--- config.mk ---
export PLATFORM = asap7
export DESIGN_NAME = ex_muldiv_unit_flat
export DESIGN_NICKNAME = d
export VERILOG_FILES = /design/src/rtl/ex_muldiv_unit_if.sv /design/src/rtl/ex_muldiv_unit.sv /design/src/flat_wrapper.sv
export SDC_FILE = /design/constraint.sdc
export NUM_CORES = 1
export LEC_CHECK = 0
export ABC_CLOCK_PERIOD_IN_PS = 1120
export BUFFER_PORTS_ARGS = -buffer_cell BUFx4_ASAP7_75t_R
export CORE_ASPECT_RATIO = 0.5
export CORE_MARGIN = 2
export CORE_UTILIZATION = 29
export CORNER = TC
export CTS_CLUSTER_SIZE = 20
export DETAILED_ROUTE_END_ITERATION = 10
export PLACE_DENSITY_LB_ADDON = 0.25
export RECOVER_POWER = 100
export SLEW_MARGIN = 25
export SYNTH_ARGS = -nofsm -noshare
export SYNTH_HDL_FRONTEND = slang
export SYNTH_SLANG_ARGS = --single-unit
--- constraint.sdc ---
# times in ps, capacitances in fF
create_clock -name CLK -period 1120 [get_ports CLK]
set_clock_uncertainty 20 [all_clocks]
set_input_delay 224 -clock CLK [delete_from_list [all_inputs] [get_ports CLK]]
set_output_delay 224 -clock CLK [all_outputs]
set_load 10 [all_outputs]
--- src/rtl/ex_muldiv_unit_if.sv ---
// ex_muldiv_unit_if: request/result bundle between the ID/EX read side and
// the iterative multiply/divide unit.
// master = operand producer (pipeline), slave = ex_muldiv_unit.
interface ex_muldiv_unit_if #(
  parameter int unsigned XLEN = 32,
  parameter int unsigned RD_W = 6
);
  logic            start_i;
  logic [1:0]      op_i;
  logic [XLEN-1:0] busA;
  logic [XLEN-1:0] busB;
  logic [RD_W-1:0] Rd_i;
  logic            flush_i;
  logic            busy_o;
  logic            done_o;
  logic [XLEN-1:0] result_o;
  logic [RD_W-1:0] Rd_o;
  logic            RegWr_o;

  modport master (
    output start_i, op_i, busA, busB, Rd_i, flush_i,
    input  busy_o, done_o, result_o, Rd_o, RegWr_o
  );

  modport slave (
    input  start_i, op_i, busA, busB, Rd_i, flush_i,
    output busy_o, done_o, result_o, Rd_o, RegWr_o
  );
endinterface

--- src/rtl/ex_muldiv_unit.sv ---
// ex_muldiv_unit: iterative shift-add multiplier / restoring divider fed from
// the ID/EX register. One iteration per cycle, XLEN iterations per operation.
// busy_o stalls the front of the pipeline; done_o/RegWr_o pulse the result
// toward EX/MEM.
// Optional feature macro: MULDIV_EARLY_OUT_EN (multiply early termination).
module ex_muldiv_unit #(
  parameter int unsigned XLEN = 32,
  parameter int unsigned RD_W = 6
) (
  input  logic             CLK,
  input  logic             Resetn,
  ex_muldiv_unit_if.slave  mdu
);

  localparam int unsigned CW = (XLEN > 1) ? $clog2(XLEN) : 1;

  localparam logic [1:0] OP_MUL   = 2'b00;
  localparam logic [1:0] OP_MULHU = 2'b01;
  localparam logic [1:0] OP_DIVU  = 2'b10;
  localparam logic [1:0] OP_REMU  = 2'b11;

  typedef enum logic [1:0] {IDLE, RUN, DONE} state_t;

  state_t state_q, state_d;

  logic [CW-1:0]     cnt_q;
  logic [1:0]        op_q;
  logic [RD_W-1:0]   rd_q;
  logic              short_q;

  logic [2*XLEN-1:0] prod_q;
  logic [2*XLEN-1:0] mcand_q;
  logic [XLEN-1:0]   mplier_q;

  logic [XLEN-1:0]   rem_q;
  logic [XLEN-1:0]   quot_q;
  logic [XLEN-1:0]   divisor_q;

  logic [XLEN-1:0]   result_q;
  logic [RD_W-1:0]   rd_out_q;

  logic              accept;
  logic              last_iter;
  logic              mul_early;
  logic              finish;
  logic              start_short;

  logic [2*XLEN-1:0] prod_nx;
  logic [2*XLEN-1:0] mcand_nx;
  logic [XLEN-1:0]   mplier_nx;
  logic [XLEN:0]     shifted;
  logic              ge;
  logic [XLEN-1:0]   rem_nx;
  logic [XLEN-1:0]   quot_nx;
  logic [XLEN-1:0]   res_d;

  assign accept    = (state_q == IDLE) && mdu.start_i && !mdu.flush_i;
  assign last_iter = (cnt_q == CW'(XLEN - 1));

  // One iteration of each algorithm, computed from the current working state
  always_comb begin
    prod_nx   = prod_q + (mplier_q[0] ? mcand_q : '0);
    mcand_nx  = mcand_q << 1;
    mplier_nx = mplier_q >> 1;
    shifted   = {rem_q, quot_q[XLEN-1]};
    ge        = (shifted >= {1'b0, divisor_q});
    // When ge holds the difference is below the divisor, so XLEN bits suffice
    rem_nx    = ge ? (shifted[XLEN-1:0] - divisor_q) : shifted[XLEN-1:0];
    quot_nx   = {quot_q[XLEN-2:0], ge};
  end

`ifdef MULDIV_EARLY_OUT_EN
  // Multiply may stop once no multiplier bits remain; remaining adds are zero
  always_comb begin
    mul_early   = !op_q[1] && (mplier_nx == '0);
    start_short = mdu.op_i[1] ? (mdu.busB == '0)
                              : ((mdu.busA == '0) || (mdu.busB == '0));
  end
`else
  // Fixed-latency build: only divide-by-zero takes the short path
  always_comb begin
    mul_early   = 1'b0;
    start_short = mdu.op_i[1] && (mdu.busB == '0);
  end
`endif

  assign finish = short_q || last_iter || mul_early;

  // Result selection for the cycle that enters DONE
  always_comb begin
    res_d = '0;
    if (short_q) begin
      // Short path: divide by zero, or a multiply with a zero operand
      unique case (op_q)
        OP_DIVU: res_d = '1;
        OP_REMU: res_d = quot_q;
        default: res_d = '0;
      endcase
    end else begin
      unique case (op_q)
        OP_MUL:   res_d = prod_nx[XLEN-1:0];
        OP_MULHU: res_d = prod_nx[2*XLEN-1:XLEN];
        OP_DIVU:  res_d = quot_nx;
        OP_REMU:  res_d = rem_nx;
        default:  res_d = '0;
      endcase
    end
  end

  // State register
  always_ff @(posedge CLK or negedge Resetn) begin
    if (!Resetn) state_q <= IDLE;
    else         state_q <= state_d;
  end

  // Next-state logic: flush aborts RUN only; DONE always issues its pulse
  always_comb begin
    state_d = state_q;
    unique case (state_q)
      IDLE: if (accept) state_d = RUN;
      RUN: begin
        if (mdu.flush_i)  state_d = IDLE;
        else if (finish)  state_d = DONE;
      end
      DONE:    state_d = IDLE;
      default: state_d = IDLE;
    endcase
  end

  // Outputs decoded from state and the held result registers
  always_comb begin
    mdu.busy_o   = (state_q == RUN);
    mdu.done_o   = (state_q == DONE);
    mdu.RegWr_o  = (state_q == DONE);
    mdu.result_o = result_q;
    mdu.Rd_o     = rd_out_q;
  end

  // Operand capture, iteration datapath and result latch
  always_ff @(posedge CLK or negedge Resetn) begin
    if (!Resetn) begin
      cnt_q     <= '0;
      op_q      <= '0;
      rd_q      <= '0;
      short_q   <= 1'b0;
      prod_q    <= '0;
      mcand_q   <= '0;
      mplier_q  <= '0;
      rem_q     <= '0;
      quot_q    <= '0;
      divisor_q <= '0;
      result_q  <= '0;
      rd_out_q  <= '0;
    end else if (accept) begin
      cnt_q     <= '0;
      op_q      <= mdu.op_i;
      rd_q      <= mdu.Rd_i;
      short_q   <= start_short;
      prod_q    <= '0;
      mcand_q   <= {{XLEN{1'b0}}, mdu.busA};
      mplier_q  <= mdu.busB;
      rem_q     <= '0;
      quot_q    <= mdu.busA;
      divisor_q <= mdu.busB;
    end else if (state_q == RUN) begin
      if (!last_iter) cnt_q <= cnt_q + CW'(1);
      if (op_q[1]) begin
        rem_q  <= rem_nx;
        quot_q <= quot_nx;
      end else begin
        prod_q   <= prod_nx;
        mcand_q  <= mcand_nx;
        mplier_q <= mplier_nx;
      end
      if (state_d == DONE) begin
        result_q <= res_d;
        rd_out_q <= rd_q;
      end
    end
  end

endmodule

--- src/flat_wrapper.sv ---
// flat-port wrapper written by rule: the top's interface ports become plain ports
module ex_muldiv_unit_flat 
#(
  parameter int unsigned XLEN = 32,
  parameter int unsigned RD_W = 6
)
  (CLK, Resetn, mdu_start_i, mdu_op_i, mdu_busA, mdu_busB, mdu_Rd_i, mdu_flush_i, mdu_busy_o, mdu_done_o, mdu_result_o, mdu_Rd_o, mdu_RegWr_o);
  ex_muldiv_unit_if #(.XLEN(XLEN), .RD_W(RD_W)) mdu_i ();
  input  logic CLK;
  input  logic Resetn;
  input wire logic [$bits(mdu_i.start_i)-1:0] mdu_start_i;
  input wire logic [$bits(mdu_i.op_i)-1:0] mdu_op_i;
  input wire logic [$bits(mdu_i.busA)-1:0] mdu_busA;
  input wire logic [$bits(mdu_i.busB)-1:0] mdu_busB;
  input wire logic [$bits(mdu_i.Rd_i)-1:0] mdu_Rd_i;
  input wire logic [$bits(mdu_i.flush_i)-1:0] mdu_flush_i;
  output wire logic [$bits(mdu_i.busy_o)-1:0] mdu_busy_o;
  output wire logic [$bits(mdu_i.done_o)-1:0] mdu_done_o;
  output wire logic [$bits(mdu_i.result_o)-1:0] mdu_result_o;
  output wire logic [$bits(mdu_i.Rd_o)-1:0] mdu_Rd_o;
  output wire logic [$bits(mdu_i.RegWr_o)-1:0] mdu_RegWr_o;
  assign mdu_i.start_i = mdu_start_i;
  assign mdu_i.op_i = mdu_op_i;
  assign mdu_i.busA = mdu_busA;
  assign mdu_i.busB = mdu_busB;
  assign mdu_i.Rd_i = mdu_Rd_i;
  assign mdu_i.flush_i = mdu_flush_i;
  assign mdu_busy_o = mdu_i.busy_o;
  assign mdu_done_o = mdu_i.done_o;
  assign mdu_result_o = mdu_i.result_o;
  assign mdu_Rd_o = mdu_i.Rd_o;
  assign mdu_RegWr_o = mdu_i.RegWr_o;
  ex_muldiv_unit #(.XLEN(XLEN), .RD_W(RD_W)) u_core (.CLK(CLK), .Resetn(Resetn), .mdu(mdu_i));
endmodule
# Word-level counts from Yosys, hierarchy flattened

Cells that the tools add are included.

Flip-flop bits (word level): 310
Word-level logic and storage cells: 68
Bits in read-only memories: 0
Latch bits: 0
Input port bits: 76
Memories kept: 0
RAM bits: 0
Output and inout port bits: 41

Reduce and logical (&&, ||, !) cells: 14
Shift-type cells: 0
Div/mod/pow operators: 0
Muxes and demuxes: 27
$add $sub $neg: 3
Multiply operators: 0
Magnitude comparators: 1
Bitwise operators: 1
Equality and inequality tests: 9

Operators with widths:

| kind                                                   | count |
|---|---|
| two-way mux 64 bit                                     | 7 |
| two-way mux 32 bit                                     | 11 |
| one-hot mux 32 bit (4 select lines)                    | 1 |
| adder 64 bit                                           | 1 |
| one-hot mux 32 bit (2 select lines)                    | 1 |
| greater-or-equal comparator 33 x 32 -> 1 bit           | 1 |
| zero test 32 bit                                       | 1 |
| subtractor 32 bit                                      | 1 |
| two-way mux 5 bit                                      | 3 |
| equality test 2 bit (second input constant)            | 4 |
| two-way mux 2 bit                                      | 3 |
| AND reduction 2 bit                                    | 3 |
| adder 5 x 1 -> 5 bit (second input constant)           | 1 |
| equality test 5 bit (second input constant)            | 1 |
| equality test 2 x 1 -> 1 bit (second input constant)   | 2 |
| zero test 2 bit                                        | 2 |
| one-hot mux 2 bit (2 select lines)                     | 1 |
| nonzero test 2 bit                                     | 2 |
| logical AND 1 bit                                      | 3 |
| AND reduction 3 bit                                    | 1 |
| inequality test 2 x 1 -> 1 bit (second input constant) | 1 |
| inequality test 2 bit (second input constant)          | 1 |
| zero test 1 bit                                        | 1 |
| logical OR 1 bit                                       | 1 |
| inverter 1 bit                                         | 1 |

# Longest topological paths before layout

Gate-level depths: netlist (run 1).

Word-level depth: 7
Depth in mapped cells: 15
Depth with buffers taken out: 13

# Least setup slack after synthesis (run 1)

OpenSTA, ideal clock, no wires.

Kind: flip-flop to flip-flop
From: register u_core.mplier_q[0]
To: register u_core.result_q[23] (netlist: u_core.mdu.result_o[23])
Required time: 1072.4 ps
Setup slack: 620.4 ps
Stages on the path, launching flop included: 13
Path buffers: 2
Period minus slack after synthesis: 499.6 ps
Arrival time: 452.0 ps
Library setup time: 27.6 ps
Cell sequence: DFFASRHQNx1 -> BUFx3 -> BUFx2 -> OR5x1 -> AO33x2 -> OR2x2 -> OR3x1 -> AO21x1 -> OA211x2 -> OA211x2 -> XOR2x2 -> OA211x2 -> AOI211x1

Word-level cells in the longest chain between the ends: 4

RTL lines:

| item                                | RTL line              | source |
|---|---|---|
| start: declaration                  | ex_muldiv_unit.sv:33  | `logic [XLEN-1:0] mplier_q;` |
| start signal: assignment            | ex_muldiv_unit.sv:161 | `mplier_q <= mdu.busB;` |
| start signal: assignment            | ex_muldiv_unit.sv:173 | `mplier_q <= mplier_nx;` |
| two-way mux 64 bit                  | ex_muldiv_unit.sv:62  | `prod_nx = prod_q + (mplier_q[0] ? mcand_q : '0);` |
| adder 64 bit                        | ex_muldiv_unit.sv:62  |  |
| one-hot mux 32 bit (4 select lines) | ex_muldiv_unit.sv:100 | `unique case (op_q)` |
| two-way mux 32 bit                  | ex_muldiv_unit.sv:92  | `if (short_q) begin` |
| end signal: assignment              | ex_muldiv_unit.sv:176 | `result_q <= res_d;` |
| end: declaration                    | ex_muldiv_unit.sv:39  | `logic [XLEN-1:0] result_q;` |

No other way between the ends.
A chain may end at the register's enable or synchronous reset.

# Final worst setup path (run 1)

Same ends and word-level chain as after synthesis.

==> results of run 1 <==
[synthesized netlist by cell type, types with 5 or more instances]
cell / number / area share (%)
OA31x2: 7 / 0.38
AO222x2: 5 / 0.22
AND4x1: 51 / 1.3
OA221x2: 6 / 0.35
AO32x1: 33 / 0.96
OR3x1: 120 / 2.6
BUFx3: 22 / 0.48
OAI21x1: 32 / 0.93
AO22x1: 13 / 0.43
INVx1: 296 / 3.2
DFFASRHQNx1: 310 / 29
AO221x1: 27 / 0.98
OA21x2: 142 / 3.6
AND3x1: 107 / 2.3
OA222x2: 7 / 0.31
AO33x2: 25 / 0.91
OA211x2: 154 / 4.5
OA22x2: 18 / 0.65
AOI211x1: 9 / 0.39
AO31x2: 7 / 0.41
XOR2x2: 14 / 0.56
OR5x1: 52 / 1.5
OR2x2: 149 / 3.2
AND2x2: 135 / 2.9
NOR2x1: 125 / 2.7
OR4x1: 73 / 1.9
OAI22x1: 61 / 2.2
AO21x1: 316 / 6.9
MAJx2: 69 / 2.3
NOR3x1: 7 / 0.28
NAND2x1: 193 / 4.2
AO211x2: 10 / 0.58
AOI21x1: 61 / 1.8
BUFx6f: 6 / 0.22
XNOR2x2: 237 / 9.5
BUFx2: 232 / 4.2
[routing by layer]
metal | vias to the layer above | share of wire (%) | global-route usage (%)
M7 | - | 0 | 0
M6 | 0 | 0 | 0
M5 | 0 | 2.3 | 1.18
M4 | 198 | 9.9 | 2.11
M3 | 2018 | 47 | 15.9
M2 | 18900 | 41 | 20.5
M1 | 11200 | - | -
[sequential cells by signal (all words and copies together) (netlist names)]
register and cells:
u_core.cnt_q 5, u_core.divisor_q 32, u_core.short_q 1, u_core.quot_q 32
u_core.mdu.result_o 32, u_core.rem_q 32, u_core.mplier_q 32, u_core.prod_q 64
u_core.state_q 2, u_core.rd_q 6, u_core.mcand_q 64, u_core.mdu.Rd_o 6
u_core.op_q 2
[logic make-up (layout without fill, tap and decap cells)]
group	count (synthesis)	after routing	synth area share, %
AND/OR/NAND/NOR	1020	1020	23.3
AO/OA/AOI/OAI	938	938	26.7
buffers and inverters	560	474	8.25
flip-flops	310	310	29.3
XOR/XNOR	255	255	10.2
adder cells (fa/ha/maj)	70	70	2.31
other	1	310	0.0109
[area by class of cell]
| type | count | area, sq um |
|---|---|---|
| timing repair buffer | 146 | 14.0 |
| tap | 290 | 8.46 |
| clock inverter | 3 | 0.219 |
| multi-input combinational | 2283 | 251 |
| tie | 310 | 13.6 |
| sequential | 310 | 118 |
| clock buffer | 29 | 10.1 |
| inverter | 296 | 12.9 |
| fill | 6430 | 934 |
[how the worst max path moves through the flow]
stage | slack (ps) | start | cells past startpoint | endpoint
after floorplan | 620 | u_core.mplier_q[0] | 12 | u_core.mdu.result_o[23]
after global placement | 427 | mdu_flush_i | 8 | u_core.mdu.result_o[29]
after detailed placement | 423 | mdu_flush_i | 8 | u_core.mdu.result_o[29]
after CTS | 429 | u_core.mplier_q[0] | 12 | u_core.mdu.result_o[23]
after global routing | 185 | u_core.mplier_q[0] | 13 | u_core.mdu.result_o[28]
final | 213 | u_core.mplier_q[0] | 13 | u_core.mdu.result_o[23]
[power by group]
part	total (mW)	internal (mW)	switching [mW]
registers	0.550	0.389	0.162
clock network	0.330	0.203	0.127
logic	0.975	0.462	0.512
total	1.86	1.05	0.801
[per-stage QoR]
step | hold WS [ps] | std cells
CTS | 37.3 | 3657
floorplan | 35.2 | 3463
detailed placement | 37.6 | 3625
finish | 37.8 | 3667
global placement | 37.3 | 3625
global route | 39.8 | 3667
==> qor.txt, run 1 <==
Core Area = 1360 sq um
Nets = 3444
Initial Util = 29.5%
Die Span X = 56.6 um
Register area share after synthesis = 29.3%
First-pass GRT wire length = 17500 um
Clock Path Buffers = 3
M3 wire len = 5810 um
Post-DR vias/cell = 8.80
Worst-skew pair later-pin latency = 84 ps
Die height = 30.3 um
M4 wire len = 1220 um
WP buf/inv = 2
Final worst slack = 213 ps
Most common cell after layout, fill and taps aside = AO21x1
Power Density = 4340 nW/um^2
Max_cap viols = 0
Setup CP Type = register to register
Number of global-route vias before repair = 26600
Endpoints failing hold = 0
Top FF cell, synth = DFFASRHQNx1
CTS Sinks = 310
Worst path max stage delay = 173 ps
I/O Pins = 117
Failing checks = max-slew violations
Post-layout min period = 907 ps
Yosys reg bits = 310
CTS resizes = 0
Yosys warns = 1
Share of cells above drive strength 1 = 34.5%
Crit-path max FO = 77
Area Growth Syn to Fin = 6.51%
Initial DRC Count = 896
Unique masters post-synth = 45
Slowest CP cell = BUFx2
TritonCTS clock tree = built
CP Data Arrival Time = 944 ps
M2 WL = 5030 um
Dpl hpwl = 9080 um
Reg-to-reg critical path startpoint = u_core.mplier_q[0]
Root Driver = BUFx16f
Worst-margin pin slew = 431 ps
Design Area, Final = 427 sq um
Static leakage = 348 nW
Post-place setup slack = 423 ps
Site row count = 96
ANT cells = 0
Reg2reg end = u_core.mdu.result_o[23]
Port Buffers = 116
Critical Path End Type = register
Most frequent cells in the layout = 316 x AO21x1, 310 x DFFASRHQNx1, 310 x TIEHIx1
Initial DRT Pass Iterations = 5
Residual DRC count = 0
WHS Endpoint = u_core.mdu.result_o[1]
Period utilization = 81.0%
Pin count of the biggest net entering global routing = 149
Peak VDD IR = 1.43 mV
CP Cell Sequence = BUFx2 > BUFx2 > AOI21x1 > OR3x1 > AO33x2 > OR2x2 > AO221x1 > AO21x1 > OA211x2 > OA211x2 > XOR2x2 > OA211x2 > AOI211x1
Post-Synthesis Cells = 3154
WL per Instance = 3.36 um
Area after DPL = 418 sq um
Final setup TNS = 0 ps
Fin util = 31.4%
Hold_sp = u_core.mdu.result_o[1]
Fraction of registers with async set/reset = 100%
Unrepaired setup endpoints after global routing = false
Post-route ant nets = 0
Via Count = 32300
Worst EP required = 1156 ps
Hold Buf Count CTS = 0
FF-to-FF setup slack = 213 ps
Overall Global Routing Usage = 8.14%
Drt total wl = 12300 um
Die area = 1720 sq um
Reg2Reg Depth = 13
Slew headroom = -34.6%
GP Congestion = 0.594
Hold Path Class = register to register
Clk slew on worst S/H paths = 15 ps
Hold-critical path depth = 1
Pins Over Slew Limit = 416
Grt ovf = 0
Status = complete, but fails checks
# H-tree levels = 1
Startpoint Class = register
Largest delay share family, worst path = buffers and inverters
Final number of setup-violating endpoints = 0
Most used cell, CP = OA211x2
Average size of a mapped cell = 0.127 sq um
Total power draw = 1.86 mW
CTS buffer count = 20
Post-Syn Area = 401 sq um
Fmax = 1100 MHz
# Post-CTS Setup Buffers = 0
Note: power is estimated with default switching activity, not from simulation.
==> run 2: changes to the inputs <==
--- a/config.mk
+++ b/config.mk
@@ -5,7 +5,7 @@
 export SDC_FILE = /design/constraint.sdc
 export NUM_CORES = 1
 export LEC_CHECK = 0
-export ABC_CLOCK_PERIOD_IN_PS = 1120
+export ABC_CLOCK_PERIOD_IN_PS = 840
 export BUFFER_PORTS_ARGS = -buffer_cell BUFx4_ASAP7_75t_R
 export CORE_ASPECT_RATIO = 0.5
 export CORE_MARGIN = 2
==> constraint.sdc (replaced) <==
# times in ps, capacitances in fF
create_clock -name CLK -period 840 [get_ports CLK]
set_clock_uncertainty 20 [all_clocks]
set_input_delay 168 -clock CLK [delete_from_list [all_inputs] [get_ports CLK]]
set_output_delay 168 -clock CLK [all_outputs]
set_load 10 [all_outputs]
==> qor.txt, run 2 (same netlist as run 1, synthesis figures left out) <==
Status = complete, but fails checks
Failing checks = max-capacitance violations, max-slew violations
M4 wire len = 1140 um (-7.0%)
Static leakage = 347 nW (-0.36%)
M3 wire len = 5930 um (+2.1%)
Multi-input logic area = 251 sq um (unchanged)
Hold Buf Count CTS = 0 (unchanged)
CTS Sinks = 310 (unchanged)
Endpoints failing hold = 0 (unchanged)
Most common cell after layout, fill and taps aside = AO21x1
M2 WL = 5110 um (+1.5%)
CP Data Arrival Time = 762 ps (-181 ps)
Reg2Reg Depth = 14 (+1)
First-pass GRT wire length = 17600 um (+0.89%)
Overall Global Routing Usage = 8.22% (+0.081 points)
Max_cap viols = 1 (+1)
CTS resizes = 0 (unchanged)
Post-route ant nets = 0 (unchanged)
Site row count = 96 (unchanged)
Reg2reg end = u_core.mdu.result_o[31]
Worst EP required = 895 ps (-262 ps)
Residual DRC count = 0 (unchanged)
Period utilization = 84.3% (+3.2 points)
Final Hold Slack = 38.7 ps (+0.844 ps)
WHS Endpoint = u_core.mdu.result_o[1]
Pins Over Slew Limit = 373 (-10%)
Most frequent cells in the layout = 316 x AO21x1, 310 x DFFASRHQNx1, 310 x TIEHIx1
Dpl hpwl = 9320 um (+2.6%)
Drt total wl = 12400 um (+0.53%)
Final number of setup-violating endpoints = 0 (unchanged)
Post-DR vias/cell = 8.79 (-0.12%)
Core Area = 1360 sq um (unchanged)
Hold_sp = u_core.mdu.result_o[1]
Number of global-route vias before repair = 26900 (+0.90%)
Port Buffers = 116 (unchanged)
# fillers = 6434 (+0.062%)
Area after DPL = 419 sq um (+0.22%)
Area Growth Syn to Fin = 6.39%
Power Density = 5740 nW/um^2 (+32%)
Initial Util = 29.5% (unchanged)
Worst-margin pin slew = 606 ps (+176 ps)
Design Area, Final = 427 sq um (-0.11%)
Worst path max stage delay = 99 ps (-74 ps)
Die height = 30.3 um (unchanged)
Crit-path max FO = 83 (+7.8%)
Fmax = 1410 MHz (+28%)
Largest registers = u_core.mcand_q x64, u_core.prod_q x64
Slew headroom = -89.5% (-55 points)
ANT cells = 0 (unchanged)
Unrepaired setup endpoints after global routing = false
CP Cell Sequence = BUFx2 > BUFx2 > BUFx24 > NOR2x1 > XNOR2x2 > AND2x2 > AND3x1 > AND5x1 > AO221x1 > OR4x1 > OAI21x1 > OR4x1 > AO211x2 > AO221x1
TritonCTS clock tree = built
Setup CP Type = register to register
Die area = 1720 sq um (unchanged)
# Post-CTS Setup Buffers = 0 (unchanged)
Reg-to-reg critical path startpoint = u_core.mplier_q[0]
CTS buffer count = 20 (unchanged)
Peak VDD IR = 2.22 mV (+55%)
Nets = 3446 (+0.058%)
Clock Path Buffers = 3 (unchanged)
GP Congestion = 0.580 (-2.4%)
WL per Instance = 3.38 um (+0.44%)
Pin count of the biggest net entering global routing = 165 (+11%)
Slowest CP cell = DFFASRHQNx1
I/O Pins = 117 (unchanged)
Final setup TNS = 0 ps (unchanged)
Worst-skew pair later-pin latency = 84 ps (about the same)
Initial DRC Count = 868 (-3.1%)
# H-tree levels = 1 (unchanged)
Hold-critical path depth = 1 (unchanged)
Startpoint Class = register
Die Span X = 56.6 um (unchanged)
Root Driver = BUFx16f
Via Count = 32300 (-0.034%)
Initial DRT Pass Iterations = 6 (+1)
FF-to-FF setup slack = 132 ps (-80 ps)
Hold Path Class = register to register
Share of cells above drive strength 1 = 34.5% (+0.058 points)
Critical Path End Type = register
FF+latch area = 118 sq um (unchanged)
Post-layout min period = 708 ps (-200 ps)
Clk slew on worst S/H paths = 16 ps (about the same)
Grt ovf = 0 (unchanged)
-- run 2: changes by cell type in the layout (fill, tap and decap cells not counted) --
| cell | previous run | this run |
|---|---|---|
| BUFx10 | 5 | 3 |
| BUFx2 | 63 | 62 |
| INVx4 | 0 | 1 |
| BUFx3 | 5 | 13 |
| BUFx6f | 3 | 2 |
| BUFx8 | 2 | 1 |
| BUFx24 | 20 | 19 |
-- run 2: metrics by stage --
stage	worst slack [ps]	instances	total power, mW	util, %
detailed placement	226	3635	2.02	30.7
floorplan	340	3463	1.85	-
CTS	220	3668	2.45	31.5
global route	113	3670	2.53	31.4
finish	132	3670	2.45	31.4
global placement	227	3635	2.02	30.7
-- run 2: metal layers --
layer | GRT usage, % | share of wire (%) | vias up
M4 | 1.73 | 9.2 | 178
M1 | - | - | 11200
M6 | 0 | 0 | 0
M7 | 0 | 0 | -
M2 | 20.8 | 41 | 18800
M3 | 16.4 | 48 | 2062
M5 | 1.00 | 1.9 | 0
-- run 2: cell type report --
class | instances | share of cell area (%)
clock inverter | 4 | 0.0717
inverter | 296 | 3.03
tie | 310 | 3.18
sequential | 310 | 27.5
tap | 290 | 1.98
clock buffer | 29 | 2.29
timing repair buffer | 148 | 3.23
multi-input combinational | 2283 | 58.7
-- run 2: worst max-delay path, delay by kind of cell (launching register included) --
family / cells / cell delay, ps
flops: 1 / 99
compound gates: 4 / 111
buf+inv: 3 / 176
simple gates: 6 / 196
xor+xnor: 1 / 40
-- run 2: power by group --
group | internal [mW] | leakage [nW] | switching (mW)
Clock | 0.260 | 16.0 | 0.169
Combinational | 0.611 | 281 | 0.673
Sequential | 0.518 | 50.1 | 0.216
-- run 2: worst max path at each step --
stage / from / endpoint / slack, ps
final: u_core.mplier_q[0] / u_core.mdu.result_o[31] / 132
after floorplan: u_core.mplier_q[0] / u_core.mdu.result_o[23] / 340
after detailed placement: u_core.mplier_q[0] / u_core.mdu.result_o[23] / 226
after CTS: u_core.mplier_q[0] / u_core.mdu.result_o[23] / 220
after global routing: u_core.state_q[1] / u_core.prod_q[29] / 113
after global placement: u_core.mplier_q[0] / u_core.mdu.result_o[23] / 227
==> run 3: changes to the inputs <==
--- a/config.mk
+++ b/config.mk
@@ -5,7 +5,7 @@
 export SDC_FILE = /design/constraint.sdc
 export NUM_CORES = 1
 export LEC_CHECK = 0
-export ABC_CLOCK_PERIOD_IN_PS = 840
+export ABC_CLOCK_PERIOD_IN_PS = 630
 export BUFFER_PORTS_ARGS = -buffer_cell BUFx4_ASAP7_75t_R
 export CORE_ASPECT_RATIO = 0.5
 export CORE_MARGIN = 2
==> constraint.sdc (replaced) <==
# times in ps, capacitances in fF
create_clock -name CLK -period 630 [get_ports CLK]
set_clock_uncertainty 20 [all_clocks]
set_input_delay 126 -clock CLK [delete_from_list [all_inputs] [get_ports CLK]]
set_output_delay 126 -clock CLK [all_outputs]
set_load 10 [all_outputs]
==> qor.txt, run 3 (same netlist as run 1, synthesis figures left out) <==
# Post-CTS Setup Buffers = 0 (unchanged)
Pins Over Slew Limit = 379 (+1.6%)
M2 WL = 5090 um (-0.37%)
Drt total wl = 12500 um (+0.41%)
Fmax = 1570 MHz (+11%)
ANT cells = 0 (unchanged)
CP Data Arrival Time = 690 ps (-72 ps)
I/O Pins = 117 (unchanged)
Startpoint Class = register
Dpl hpwl = 9390 um (+0.80%)
Worst-margin pin slew = 521 ps (-85.5 ps)
Overall Global Routing Usage = 8.24% (+0.021 points)
Crit-path max FO = 59 (-29%)
FF-to-FF setup slack = -6 ps (-138 ps)
Initial Util = 29.5% (unchanged)
CTS resizes = 0 (unchanged)
Clk slew on worst S/H paths = 21 ps (+4 ps)
Hold Path Class = register to register
Clock Path Buffers = 3 (unchanged)
Final number of setup-violating endpoints = 2 (+2)
Multi-input logic area = 251 sq um (unchanged)
WL per Instance = 3.36 um (-0.54%)
Uppermost layer routed = M5
Die height = 30.3 um (unchanged)
Post-route ant nets = 0 (unchanged)
Final Hold Slack = 38.4 ps (-0.279 ps)
CP Cell Sequence = BUFx6f > BUFx24 > BUFx10 > OR5x1 > AND3x1 > OR3x1 > OR4x1 > AO221x1 > NAND2x1 > NOR3x1 > OA21x2 > AO211x2 > AO221x1
GP Congestion = 0.599 (+3.3%)
Most used cell, CP = AO221x1
Most common cell after layout, fill and taps aside = AO21x1
Port Buffers = 116 (unchanged)
Max_cap viols = 2 (+1)
Design Area, Final = 431 sq um (+0.87%)
Area Growth Syn to Fin = 7.32%
# H-tree levels = 1 (unchanged)
Worst-skew pair later-pin latency = 85 ps (+2 ps)
Final worst slack = -5.63 ps (-138 ps)
Share of cells above drive strength 1 = 35.2% (+0.67 points)
Nets = 3482 (+1.0%)
Die Span X = 56.6 um (unchanged)
Status = complete, but fails checks
Peak VDD IR = 3.29 mV (+48%)
Post-DR vias/cell = 8.79 (about the same)
Pin count of the biggest net entering global routing = 165 (unchanged)
Die area = 1720 sq um (unchanged)
TritonCTS clock tree = built
Period utilization = 101% (+17 points)
Post-layout min period = 636 ps (-72.1 ps)
Slew headroom = -62.8% (+27 points)
Endpoints failing hold = 0 (unchanged)
Largest delay share family, worst path = simple AND/OR/NAND/NOR gates
Unrepaired setup endpoints after global routing = false
# fillers = 6452 (+0.28%)
Power Density = 7680 nW/um^2 (+34%)
WP buf/inv = 3 (unchanged)
Initial DRC Count = 818 (-5.8%)
Site row count = 96 (unchanged)
CTS buffer count = 20 (unchanged)
Number of global-route vias before repair = 27300 (+1.6%)
Failing checks = max-capacitance violations, max-slew violations, negative setup slack
Grt ovf = 0 (unchanged)
Area after DPL = 422 sq um (+0.92%)
Setup CP Type = register to register
Largest registers = u_core.mcand_q x64, u_core.prod_q x64
Most frequent cells in the layout = 316 x AO21x1, 310 x DFFASRHQNx1, 310 x TIEHIx1
FF+latch area = 118 sq um (unchanged)
M3 wire len = 5840 um (-1.5%)
Non-Filler Instances = 3705 (+0.95%)
Slowest CP cell = DFFASRHQNx1
Residual DRC count = 0 (unchanged)
Root Driver = BUFx16f
Placed Instances = 3669 (+0.94%)
First-pass GRT wire length = 17700 um (+0.31%)
Via Count = 32600 (+0.91%)
Worst EP required = 685 ps (-210 ps)
CTS Sinks = 310 (unchanged)
Static leakage = 352 nW (+1.7%)
Critical Path End Type = register
Worst path max stage delay = 68 ps (-31 ps)
M4 wire len = 1200 um (+5.1%)
Hold Buf Count CTS = 0 (unchanged)
Core Area = 1360 sq um (unchanged)
Initial DRT Pass Iterations = 4 (-2)
==> run 3: cell types whose count changed in the layout (fill, tap and decap cells not counted) <==
cell | before | now
BUFx10 | 3 | 6
BUFx2 | 62 | 63
BUFx3 | 13 | 39
BUFx6f | 2 | 6
BUFx8 | 1 | 2
==> run 3: area by class of cell <==
cell class	instances	share of cell area, %
sequential	310	27.3
timing repair buffer	184	4.06
tie	310	3.15
clock inverter	4	0.0711
tap	290	1.96
clock buffer	28	2.28
multi-input combinational	2283	58.2
inverter	296	3.01
==> run 3: worst reg2reg max path, delay by kind of cell (launching register included) <==
| family | cells | stage delay (ps) |
|---|---|---|
| AND/OR/NAND/NOR | 6 | 245 |
| AO/OA/AOI/OAI | 4 | 122 |
| flip-flops | 1 | 68 |
| buffers and inverters | 3 | 174 |
==> run 3: routing by layer <==
layer	track usage [%]	vias to the layer above
M1	-	11300
M6	0	0
M2	20.7	19000
M7	0	-
M5	1.40	0
M3	16.1	2049
M4	1.98	208
==> run 3: power breakdown <==
part	total (mW)	internal, mW	switching (mW)	leakage [nW]
registers	0.941	0.691	0.250	50.1
clock network	0.577	0.349	0.228	16.1
logic	1.79	0.837	0.950	286
==> run 3: path summary, 6_finish.rpt <==
kind | startpoint | to | cells after the start
worst max-delay path | u_core.mplier_q[0] | u_core.mdu.result_o[31] | 13
worst min-delay path | u_core.mdu.result_o[20] | u_core.mdu.result_o[20] | 1
worst max register to register | u_core.mplier_q[0] | u_core.mdu.result_o[31] | 13
worst min register to register | u_core.mdu.result_o[20] | u_core.mdu.result_o[20] | 1
max in group asynchronous | Resetn | u_core.mcand_q[20] | 2
min in group asynchronous | Resetn | u_core.rd_q[3] | 1
==> run 3: stage by stage <==
| stage | setup TNS (ps) | utilization [%] | total power [mW] | setup slack (ps) |
|---|---|---|---|---|
| after CTS | 0 | 31.8 | 3.32 | 58.5 |
| after detailed placement | 0 | 31.0 | 2.74 | 66.8 |
| after floorplan | 0 | - | 2.46 | 130 |
| final | -8.06 | 31.6 | 3.31 | -5.63 |
| after global routing | 0 | 31.6 | 3.41 | 2.20 |
| after global placement | 0 | 31.0 | 2.74 | 69.4 |
